`config.mk`:
```
export PLATFORM = ihp-sg13g2
export DESIGN_NAME = edge_stim_gen
export DESIGN_NICKNAME = d
export VERILOG_FILES = /design/src/rtl/edge_stim_gen.sv
export SDC_FILE = /design/constraint.sdc
export NUM_CORES = 1
export LEC_CHECK = 0
export ABC_CLOCK_PERIOD_IN_PS = 2200
export BUFFER_PORTS_ARGS = -buffer_cell sg13g2_buf_1
export CORE_MARGIN = 20
export CORE_UTILIZATION = 64
export CTS_BUF_LIST = sg13g2_buf_4
export CTS_CLUSTER_DIAMETER = 30
export DETAILED_ROUTE_END_ITERATION = 12
export PLACE_DENSITY = 0.93
export SLEW_MARGIN = 20
export SYNTH_ARGS = -nofsm -noshare
export SYNTH_HDL_FRONTEND = slang
export SYNTH_SLANG_ARGS = --single-unit
```
`constraint.sdc`:
```
create_clock -name clk -period 2.2 [get_ports clk]
set_clock_uncertainty 0.15 [all_clocks]
set_input_delay 0 -clock clk [delete_from_list [all_inputs] [get_ports clk]]
set_output_delay 0 -clock clk [all_outputs]
set_load 0.02 [all_outputs]
```
`src/rtl/edge_stim_gen.sv`:
```
`default_nettype none
// ============================================================================
// Module      : edge_stim_gen
// Description : Generates a programmable high/low stimulus waveform with a
//               matching enable, for driving an edge checker. Each sequence
//               is rep_cnt pairs of phases, then a one-cycle done pulse.
//               Optional macro EDGE_STIM_EXPECT_EN adds exp_fell/exp_rise,
//               predicting what a two-stage edge checker reports.
// Revision    : 1.0 - initial release
// ============================================================================
module edge_stim_gen #(
    parameter int CNT_W = 8,
    parameter int REP_W = 8
) (
    input  logic             clk,
    input  logic             rst_n,
    input  logic             start,
    input  logic [CNT_W-1:0] high_len,
    input  logic [CNT_W-1:0] low_len,
    input  logic [REP_W-1:0] rep_cnt,
    input  logic             init_lvl,
    output logic             busy,
    output logic             done,
    output logic             signal_out,
    output logic             en_out,
    output logic             exp_fell,
    output logic             exp_rise
);

    typedef enum logic [1:0] {
        ST_IDLE  = 2'd0,
        ST_PHASE = 2'd1,
        ST_DONE  = 2'd2
    } state_t;

    state_t           r_state;
    logic [CNT_W-1:0] r_hi_m1;    // high phase length minus one
    logic [CNT_W-1:0] r_lo_m1;    // low phase length minus one
    logic [REP_W-1:0] r_rep;      // phase pairs remaining, including current
    logic [CNT_W-1:0] r_cnt;      // cycles remaining in current phase minus one
    logic             r_second;   // current phase is the second of its pair
    logic             r_sig;
    logic             r_busy;
    logic             r_done;

    state_t           w_state_nxt;
    logic [CNT_W-1:0] w_hi_m1_nxt;
    logic [CNT_W-1:0] w_lo_m1_nxt;
    logic [REP_W-1:0] w_rep_nxt;
    logic [CNT_W-1:0] w_cnt_nxt;
    logic             w_second_nxt;
    logic             w_sig_nxt;

    // Zero lengths/counts behave as one; storing length-1 lets the maximum
    // length fit the counter exactly.
    logic [CNT_W-1:0] w_hi_m1_in;
    logic [CNT_W-1:0] w_lo_m1_in;
    logic [REP_W-1:0] w_rep_in;

    assign w_hi_m1_in = (high_len == '0) ? '0 : high_len - CNT_W'(1);
    assign w_lo_m1_in = (low_len == '0) ? '0 : low_len - CNT_W'(1);
    assign w_rep_in   = (rep_cnt == '0) ? REP_W'(1) : rep_cnt;

    // Next-state and datapath decisions for the sequencer.
    always_comb begin
        w_state_nxt  = r_state;
        w_hi_m1_nxt  = r_hi_m1;
        w_lo_m1_nxt  = r_lo_m1;
        w_rep_nxt    = r_rep;
        w_cnt_nxt    = r_cnt;
        w_second_nxt = r_second;
        w_sig_nxt    = r_sig;
        case (r_state)
            ST_IDLE: begin
                if (start) begin
                    w_state_nxt  = ST_PHASE;
                    w_hi_m1_nxt  = w_hi_m1_in;
                    w_lo_m1_nxt  = w_lo_m1_in;
                    w_rep_nxt    = w_rep_in;
                    w_cnt_nxt    = init_lvl ? w_hi_m1_in : w_lo_m1_in;
                    w_second_nxt = 1'b0;
                    w_sig_nxt    = init_lvl;
                end
            end
            ST_PHASE: begin
                if (r_cnt == '0) begin
                    if (r_second && (r_rep == REP_W'(1))) begin
                        // Last cycle of the last phase; level is held.
                        w_state_nxt = ST_DONE;
                    end else begin
                        w_sig_nxt    = ~r_sig;
                        w_cnt_nxt    = r_sig ? r_lo_m1 : r_hi_m1;
                        w_second_nxt = ~r_second;
                        if (r_second) begin
                            w_rep_nxt = r_rep - REP_W'(1);
                        end
                    end
                end else begin
                    w_cnt_nxt = r_cnt - CNT_W'(1);
                end
            end
            ST_DONE: begin
                // start is deliberately ignored here.
                w_state_nxt = ST_IDLE;
            end
            default: begin
                w_state_nxt = ST_IDLE;
            end
        endcase
    end

    // State and datapath registers; busy/done registered from the next state.
    always_ff @(posedge clk or negedge rst_n) begin
        if (!rst_n) begin
            r_state  <= ST_IDLE;
            r_hi_m1  <= '0;
            r_lo_m1  <= '0;
            r_rep    <= '0;
            r_cnt    <= '0;
            r_second <= 1'b0;
            r_sig    <= 1'b0;
            r_busy   <= 1'b0;
            r_done   <= 1'b0;
        end else begin
            r_state  <= w_state_nxt;
            r_hi_m1  <= w_hi_m1_nxt;
            r_lo_m1  <= w_lo_m1_nxt;
            r_rep    <= w_rep_nxt;
            r_cnt    <= w_cnt_nxt;
            r_second <= w_second_nxt;
            r_sig    <= w_sig_nxt;
            r_busy   <= (w_state_nxt == ST_PHASE);
            r_done   <= (w_state_nxt == ST_DONE);
        end
    end

    assign busy       = r_busy;
    assign en_out     = r_busy;
    assign done       = r_done;
    assign signal_out = r_sig;

`ifdef EDGE_STIM_EXPECT_EN
    logic r_sig_d1;
    logic r_en_d1;
    logic r_exp_fell;
    logic r_exp_rise;

    // Model of a checker that compares the level one cycle back with the
    // current level, gated by the enable one cycle back, and registers it.
    always_ff @(posedge clk or negedge rst_n) begin
        if (!rst_n) begin
            r_sig_d1   <= 1'b0;
            r_en_d1    <= 1'b0;
            r_exp_fell <= 1'b0;
            r_exp_rise <= 1'b0;
        end else begin
            r_sig_d1   <= r_sig;
            r_en_d1    <= r_busy;
            r_exp_fell <= r_sig_d1 & ~r_sig & r_en_d1;
            r_exp_rise <= ~r_sig_d1 & r_sig & r_en_d1;
        end
    end

    assign exp_fell = r_exp_fell;
    assign exp_rise = r_exp_rise;
`else
    assign exp_fell = 1'b0;
    assign exp_rise = 1'b0;
`endif

endmodule
`default_nettype wire
```
==> After elaboration in Yosys (flattened, before gate mapping) <==
Index checks and enable logic that the tools add are counted.
{ "classes": {"addsub": 4, "n_eq_ne": 9, "muxes": 26, "bitwise_logic": 2, "reduce_logical": 11} }
{ "op_table": {"columns": ["operator", "n"], "rows": [
  ["8-bit 2-to-1 mux", 12],
  ["8-bit logical NOT", 4],
  ["8-bit one-hot mux with 2 select lines", 2],
  ["8-bit by 1-bit subtractor with 8-bit output (second input constant)", 4],
  ["8-bit by 1-bit == test with 1-bit output (second input constant)", 1],
  ["2-bit inequality test (second input constant)", 4],
  ["1-bit 2-to-1 mux", 6],
  ["2-bit 2-to-1 mux", 3],
  ["5-bit AND reduction", 1],
  ["2-bit by 1-bit == test with 1-bit output (second input constant)", 2],
  ["1-bit one-hot mux with 2 select lines", 2],
  ["2-bit one-hot mux with 2 select lines", 1],
  ["4-bit AND reduction", 1],
  ["3-bit inequality test (second input constant)", 1],
  ["3-bit AND reduction", 1],
  ["2-bit == test (second input constant)", 1],
  ["2-bit logical NOT", 1],
  ["1-bit NOT", 2],
  ["2-bit AND reduction", 1],
  ["2-bit nonzero test", 1],
  ["1-bit logical AND", 1]
]} }
{ "totals": {"regBits": 38, "in_bits": 28, "out_inout_bits": 6, "elab_cells": 61} }

==> Depth between registers and ports, before layout <==
Gate-level depths: netlist of run 1.
{ "logic_depth": {"word_depth": 6, "depth_mapped": 7, "ltp_nobuf": 6} }

==> Worst setup path after synthesis of run 1 <==
Ideal clock, no wire load.
{ "synth_path": {"path_type": "reg-to-reg", "from": "reg r_rep[2]", "to": "reg r_second", "setup_time_ns": 0.117, "t_arrival_ns": 1.133, "required_ns": 1.933, "setup_slack_ns": 0.801, "path_stages_with_launch": 7, "path_buffers": 1, "period_less_slack_ns": 1.399, "cell_sequence": "dfrbpq_1 > nor4_2 > nand4_1 > a21oi_2 > or2_1 > buf_8 > a21o_1"} }
{ "synth_between": {"elab_chain_cells": 4} }
{ "synth_lines": {"columns": ["element", "line", "rtl"], "rows": [
  ["from (decl)", "39", "logic [REP_W-1:0] r_rep;"],
  ["from (signal assigned)", "128", "r_rep <= w_rep_nxt;"],
  ["8-bit by 1-bit == test with 1-bit output", "87", "if (r_second && (r_rep == REP_W'(1))) begin"],
  ["1-bit logical AND", "87", null],
  ["2-bit inequality test (no line)", null, null],
  ["4-bit AND reduction (no line)", null, null],
  ["to (signal assigned)", "130", "r_second <= w_second_nxt;"],
  ["to (decl)", "41", "logic r_second;"]
]} }
No other way between the ends.
A chain may end at the register's enable or synchronous reset.

==> Final worst setup path of run 1 <==
{ "layout_path": {"from": "in low_len[0]", "to": "reg r_lo_m1[7]"} }
{ "layout_between": {"elab_chain_cells": 2, "elab_cells_between_ends": 3, "classes_between": "add/sub: 1; mux: 1; reduce/logical: 1"} }
{ "layout_lines": {"columns": ["element", "line", "rtl"], "rows": [
  ["from (decl)", "19", "input logic [CNT_W-1:0] low_len,"],
  ["8-bit by 1-bit subtractor with 8-bit output / 8-bit logical NOT (equally long branches)", "61", "assign w_lo_m1_in = (low_len == '0) ? '0 : low_len - CNT_W'(1);"],
  ["8-bit 2-to-1 mux *", "61", null],
  ["to (signal assigned)", "127", "r_lo_m1 <= w_lo_m1_nxt;"],
  ["to (decl)", "38", "logic [CNT_W-1:0] r_lo_m1;"]
]} }
Every way passes the cells marked *; elsewhere a longest branch is shown, timed or not.

==> results.txt, run 1 <==
----------------------------------------------------
[Outcome]
  Run status ... complete, no violations

[Timing]
  Worst rel slew slack ... 0.786
  Minimum hold slack ... 24.4 ps
  Final hold vios ... 0
  Total of endpoints with negative setup slack in the final report ... 0
  Final critical-path required period ... 1890 ps
  Unrepaired setup endpoints after global routing ... false
  Final worst path period share ... 0.860
  Maximum operating frequency ... 0.528 GHz
  Setup TNS ... 0 ps
  Actual transition at the worst max-transition pin ... 536 ps
  Pins over their fanout limit ... 0
  Final Max Slew Viols ... 0

[Power and ir drop]
  Highest ir drop seen on vdd ... 2.46 mV
  Pleak ... 103 nW
  Total power density per cell area ... 345 nW/um2

[Global route]
  Overflow left after global routing ... 0
  Via count of the first global-routing pass ... 2,452
  Number of antenna violations at the first check in global routing ... 0
  Metal3 layer usage reported by global route ... 0.131
  Global routing usage on Metal4 ... 0.00459
  Most utilized layer in the global route result ... Metal2
  Tot GR Track Use ... 0.0919
  Global-route wire length before repair ... 15,000 um
  Metal2 Track Usage GR ... 0.247
  Largest net degree at the start of global routing ... 9

[Clock network]
  Cts bufs inserted ... 9
  Clk buf depth ... 2
  H-tree depth ... 3
  Insertion delay of the later-clocked pin in the worst-skew pair ... 220 ps
  Postcts setup bufs ... 0
  Sinks on the clock net ... 36
  CTS tree ... done
  Clock transition at the registers of the reported paths ... 40 ps
  Buffer cell driving the clock tree root ... sg13g2_buf_4

[Logic synthesis]
  Predominant post-synthesis flop cell ... sg13g2_dfrbpq_1
  Synthesized flop and latch total ... 36
  Mean instance size in the synthesized netlist ... 14.7 um2
  Share of Yosys cell area claimed by the top area cell type ... 0.417
  Sequential fraction of the synthesis area ... 0.417
  Area contributors post-synth ... sg13g2_dfrbpq_1 42%, sg13g2_o21ai_1 12%, sg13g2_mux2_1 6.0%, sg13g2_nand2_1 3.6%, sg13g2_nor3_1 3.4%
  Library cell with the highest instance count after synthesis ... sg13g2_o21ai_1
  Biggest area consumer among synthesized cells ... sg13g2_dfrbpq_1
  Count of mapped cells out of synthesis ... 288
  Count of different cell masters after synthesis ... 32
  Number of warnings printed during yosys synthesis ... 1
  Synth top cells by count ... 57 x sg13g2_o21ai_1, 36 x sg13g2_dfrbpq_1, 21 x sg13g2_nand2_1
  Area of the mapped netlist ... 4230 um2

[Final layout]
  Final instance area ... 5070 um2
  Final net count ... 389
  Filler cell count ... 224
  Count of placed standard cells in the final layout, fillers left out ... 363
  ANT cells ... 0
  Share of cells above drive strength 1 ... 0.0413
  Area added between synthesis and finish ... 19.9%

[Setup path]
  Worst path max stage delay ... 480 ps
  Critical Path End Type ... register
  Worst Setup Start Kind ... input pin
  Standard cell with the maximum stage delay on the critical path ... sg13g2_nor4_1
  Highest net fanout along the worst path ... 6
  Cell chain of the critical path ... dlygate4sd3_1 > buf_1 > nor4_1 > nand2_1 > o21ai_1 > dlygate4sd3_1 > o21ai_1
  Worst EP arrival ... 1840 ps
  Required time reported for the critical path endpoint ... 2150 ps
  Critical path class ... in -> reg

[Die]
  Effective utilization at floorplan ... 0.690
  Well-Tap Cells ... 0
  Floorplan die width ... 121 um
  Std-Cell Rows ... 20
  Core Box Area ... 6130 um2
  Ports placed on the boundary ... 34
  Die height ... 121 um
  Die area ... 14,700 um2

[Min path]
  Path class of the lowest-slack min-delay path ... in -> reg

[Placement]
  Number of placed cells counting well taps ... 322
  Port-buffer cells ... 31
  Cell area reported after detailed placement ... 4460 um2
  Weighted congestion reported at the end of routability-driven placement ... 0.530
  HPWL after detailed placement ... 6580 um

[Detailed routing]
  Drt via density ... 6.88
  Starting DRT DRC Count ... 214
  Routed WL per cell ... 25.8 um
  Number of iterations in the first detailed-routing pass ... 4
  Residual DRC count ... 0
  Metal4 wire len ... 963 um
  Metal2 WL ... 4460 um
  Routed via count ... 2,496
  Wire length after detailed routing ... 9350 um
  Metal3 WL ... 3880 um
  Residual antenna-violating net count after detailed routing ... 0

[Job]
  Number of maximum-capacitance violations ... 0

----------------------------------------------------
layer usage:
metal	part of all wire	vias to the layer above
Metal1	-	1207
Metal2	0.48	1109
Metal5	0.0049	-
Metal3	0.41	174
Metal4	0.10	6
critical path: cells and delay by family:
kind,cells,cell delay (ps)
AND/OR/NAND/NOR,2,730
AO/OA/AOI/OAI,2,190
buffers and inverters,3,900
cells by family after synthesis:
family	share of synthesized area
and+or+nand+nor	0.248
AOI/OAI and AO/OA	0.202
DFF	0.417
buffers and inverters	0.0502
muxes	0.0601
xor gates and xnor gates	0.0206
other	0.00172
layout make-up:
| class | instances | area, um2 | share of cell area |
|---|---|---|---|
| multi-input cells | 222 | 2250 | 0.443 |
| flip-flops and latches | 36 | 1760 | 0.348 |
| repair buffers | 79 | 829 | 0.164 |
| clock buffers | 9 | 131 | 0.0258 |
| inverters | 11 | 65.3 | 0.0129 |
| clock inverters | 4 | 21.8 | 0.00429 |
| tie cells | 2 | 14.5 | 0.00286 |
flip-flops by register name, indices dropped and copies added (netlist names):
signal / flops
done: 1
r_second: 1
busy: 1
r_lo_m1: 8
r_rep: 8
r_hi_m1: 8
r_cnt: 8
signal_out: 1
power breakdown:
part / switching (mW) / internal (mW) / total (mW)
Combinational: 0.205 / 0.181 / 0.386
Sequential: 0.0682 / 0.989 / 1.06
Clock: 0.152 / 0.155 / 0.308
Total: 0.425 / 1.33 / 1.75
cells in the final DEF (no fill, tap or decap), types with 2 or more instances in the layout:
cell type,count
sg13g2_buf_1,50
sg13g2_a21oi_1,11
sg13g2_buf_4,9
sg13g2_mux2_1,14
sg13g2_nand3_1,11
sg13g2_nand4_1,5
sg13g2_nand2b_1,8
sg13g2_inv_1,14
sg13g2_a22oi_1,7
sg13g2_nand2_1,21
sg13g2_tielo,2
sg13g2_o21ai_1,57
sg13g2_or2_1,4
sg13g2_dlygate4sd3_1,28
sg13g2_a21o_1,7
sg13g2_nor4_1,10
sg13g2_nor3_1,16
sg13g2_xnor2_1,4
sg13g2_nor2_1,17
sg13g2_a221oi_1,4
sg13g2_dfrbpq_1,36
sg13g2_xor2_1,2
sg13g2_and2_1,7
sg13g2_nor2b_1,7
sg13g2_or4_1,3
worst paths after layout:
check	from	end	slack, ps	cells past startpoint
worst max register to register	r_rep[2]	r_cnt[0]	540	6
min in group asynchronous	rst_n	r_lo_m1[3]	240	2
worst min-delay path	low_len[6]	r_cnt[7]	20	4
max in group asynchronous	rst_n	r_rep[0]	1100	4
worst min register to register	r_lo_m1[2]	r_lo_m1[2]	140	2
worst max-delay path	low_len[0]	r_lo_m1[7]	310	7
per-stage QoR:
| stage | util | setup slack, ps | total power [mW] |
|---|---|---|---|
| 5_1_grt | 0.827 | 226 | 1.82 |
| 3_5_place_dp | 0.728 | 590 | 1.40 |
| 2_1_floorplan | - | 801 | 1.30 |
| 4_1_cts | 0.827 | 427 | 1.74 |
| 3_3_place_gp | 0.728 | 654 | 1.38 |
| 6_report | 0.827 | 307 | 1.75 |
repair_timing:
item / CTS / global route
endpoints found under the hold margin: 26 / 0
hold buffers: 28 / 0
resized for setup: 0 / 0
(Power assumes the default switching activity.)
==> run 2, diff against run 1 <==
Settings changed: GPL_TIMING_DRIVEN from default to 0.
==> run 2 against run 1 <==
Compared with the run above:
- register-to-register slack lost 330 ps
- design area grew 2.0%
- highest routed layer unchanged
- non-clock buffer count grew 13
- worst setup slack lost 95 ps
- sequential share of layout area is 0.67 points lower
- sequential power about the same
- largest power group unchanged
- critical path depth rose by 1
- die area stayed put
- fmax fell by 4.8%
==> results.txt, run 2 (synthesis gave the netlist of run 1 again) <==
----------------------------------------------------
[Final layout]
  Final net count ... 402 (+3.3%)
  Filler cell count ... 215 (-4.0%)
  Share of cells above drive strength 1 ... 0.0399 (-0.00143)
  Post-route core utilization ... 0.843 (+0.0163)
  Area taken by multi-input logic gates ... 2250 um2 (unchanged)
  ANT cells ... 0 (unchanged)
  Combined flip-flop and latch cell area ... 1760 um2 (unchanged)
  Commonest non-fill, non-tap cell in the layout ... sg13g2_buf_1
  Top library cells by usage in the layout, fill and taps aside ... 64 x sg13g2_buf_1, 57 x sg13g2_o21ai_1, 36 x sg13g2_dfrbpq_1
  Area added between synthesis and finish ... 22.3%

[Placement]
  Weighted congestion reported at the end of routability-driven placement ... 0.530 (unchanged)
  Worst setup timing slack at the placement stage ... 263 ps (-327 ps)
  Port-buffer cells ... 30 (-3.2%)
  HPWL after detailed placement ... 7070 um (+7.4%)

[Power and ir drop]
  Pleak ... 100 nW (-3.1%)
  Highest ir drop seen on vdd ... 3.50 mV (+42%)
  Switching pwr ... 0.425 mW (-0.17%)
  Sequential cell fraction of total power ... 0.597 (-0.007)
  Sw frac ... 0.242 (-0.000807)
  Part of the total power dissipated in the clock network ... 0.180 (+0.004)
  Total power density per cell area ... 339 nW/um2 (-1.8%)
  Combinational Power Share ... 0.223 (+0.002)
  Internal portion of total power ... 1.33 mW (+0.27%)

[Die]
  Effective utilization at floorplan ... 0.690 (unchanged)
  Std-Cell Rows ... 20 (unchanged)
  Floorplan die width ... 121 um (unchanged)
  Core Box Area ... 6130 um2 (unchanged)
  Well-Tap Cells ... 0 (unchanged)
  Die area ... 14,700 um2 (unchanged)
  Die height ... 121 um (unchanged)
  Ports placed on the boundary ... 34 (unchanged)

[Detailed routing]
  Routed via count ... 2,648 (+6.1%)
  Residual DRC count ... 0 (unchanged)
  Residual antenna-violating net count after detailed routing ... 0 (unchanged)
  Routed WL per cell ... 28.0 um (+8.6%)
  Drt via density ... 7.04 (+2.4%)
  Wire length after detailed routing ... 10,500 um (+13%)
  Number of iterations in the first detailed-routing pass ... 5 (+1)
  Starting DRT DRC Count ... 254 (+19%)

[Timing]
  Final worst path period share ... 0.904 (+0.0433)
  Total of endpoints with negative setup slack in the final report ... 0 (unchanged)
  Minimum hold slack ... 32.4 ps (+7.99 ps)
  Unrepaired setup endpoints after global routing ... false
  Final critical-path required period ... 1990 ps (+95.2 ps)
  Actual transition at the worst max-transition pin ... 565 ps (+28.2 ps)
  Least setup slack across all paths after layout ... 212 ps (-95.2 ps)
  Final hold vios ... 0 (unchanged)
  Maximum operating frequency ... 0.503 GHz (-4.8%)
  Setup TNS ... 0 ps (unchanged)
  Pins over their fanout limit ... 0 (unchanged)
  Worst rel slew slack ... 0.775 (-0.0113)
  Final Max Slew Viols ... 0 (unchanged)

[Setup path]
  Required time reported for the critical path endpoint ... 2160 ps (about the same)
  Highest net fanout along the worst path ... 8 (+2)
  Critical Path End Type ... register
  Critical path class ... reg -> reg
  Worst EP arrival ... 1950 ps (+110 ps)
  Worst Setup Start Kind ... register

[Clock network]
  Clk buf depth ... 2 (unchanged)
  Number of hold buffers added after cts ... 27 (-3.6%)
  Insertion delay of the later-clocked pin in the worst-skew pair ... 230 ps (about the same)
  Post-CTS Resized ... 0 (unchanged)
  Sinks on the clock net ... 36 (unchanged)
  Buffer cell driving the clock tree root ... sg13g2_buf_4
  Cts bufs inserted ... 9 (unchanged)
  Postcts setup bufs ... 0 (unchanged)
  H-tree depth ... 3 (unchanged)
  Clock transition at the registers of the reported paths ... 40 ps (about the same)
  CTS tree ... done

[Global route]
  Global-route wire length before repair ... 16,700 um (+12%)
  Tot GR Track Use ... 0.104 (+0.0120)
  Number of antenna violations at the first check in global routing ... 0 (unchanged)
  Via count of the first global-routing pass ... 2,481 (+1.2%)
  Largest net degree at the start of global routing ... 9 (unchanged)
  Overflow left after global routing ... 0 (unchanged)

[Outcome]
  Run status ... complete, no violations

[Job]
  Number of maximum-capacitance violations ... 0 (unchanged)

[Min path]
  Path class of the lowest-slack min-delay path ... in -> reg

----------------------------------------------------
[run 2: changes by cell type in the layout (fill, tap and decap cells not counted), sizes merged]
cell and delta:
buf +14, dlygate4sd3 -1
[run 2: cell type report]
class,count,share of cell area
multi-input combinational,222,0.434
sequential,36,0.341
timing repair buffer,74,0.151
buffer,18,0.0284
clock buffer,9,0.0253
inverter,11,0.0126
clock inverter,4,0.00421
tie,2,0.00281
[run 2: worst max-delay path: stages (launching register included)]
cell and delay [ps]:
sg13g2_dfrbpq_1 220, sg13g2_nor4_2 190, sg13g2_nand4_1 370, sg13g2_a21oi_2 190, sg13g2_buf_1 210, sg13g2_or2_1 130, sg13g2_buf_8 80, sg13g2_buf_1 180
sg13g2_a21o_1 150
[run 2: path summary, 6_finish.rpt]
path / startpoint / endpoint / slack, ps / depth (start not counted)
worst max-delay path: r_rep[2] / r_second / 210 / 8
worst min-delay path: init_lvl / r_cnt[0] / 30 / 4
worst max register to register: r_rep[2] / r_second / 210 / 8
worst min register to register: r_hi_m1[1] / r_hi_m1[1] / 140 / 2
max in group asynchronous: rst_n / r_hi_m1[5] / 980 / 5
min in group asynchronous: rst_n / r_lo_m1[4] / 290 / 3
[run 2: power by group through the flow]
stage	Sequential [mW]	Clock, mW	Combinational, mW
after global routing	1.05	0.348	0.424
after detailed placement	1.06	0	0.347
after global placement	1.05	0	0.327
after floorplan	1.04	0	0.256
after CTS	1.04	0.319	0.377
final	1.05	0.315	0.391
[run 2: metal layers]
metal	global-route usage	wire, um	share of wire
Metal2	0.287	5180	0.49
Metal3	0.142	4250	0.40
Metal4	0.00492	1090	0.10
Metal5	0	1	0.000095
[run 2: through the flow]
step / cells / total power [mW] / cell area [um2]
6_report: 376 / 1.75 / 5170
5_1_grt: 376 / 1.83 / 5170
4_1_cts: 376 / 1.74 / 5170
3_5_place_dp: 336 / 1.40 / 4580
3_3_place_gp: 319 / 1.38 / 4450
2_1_floorplan: 289 / 1.30 / 4240
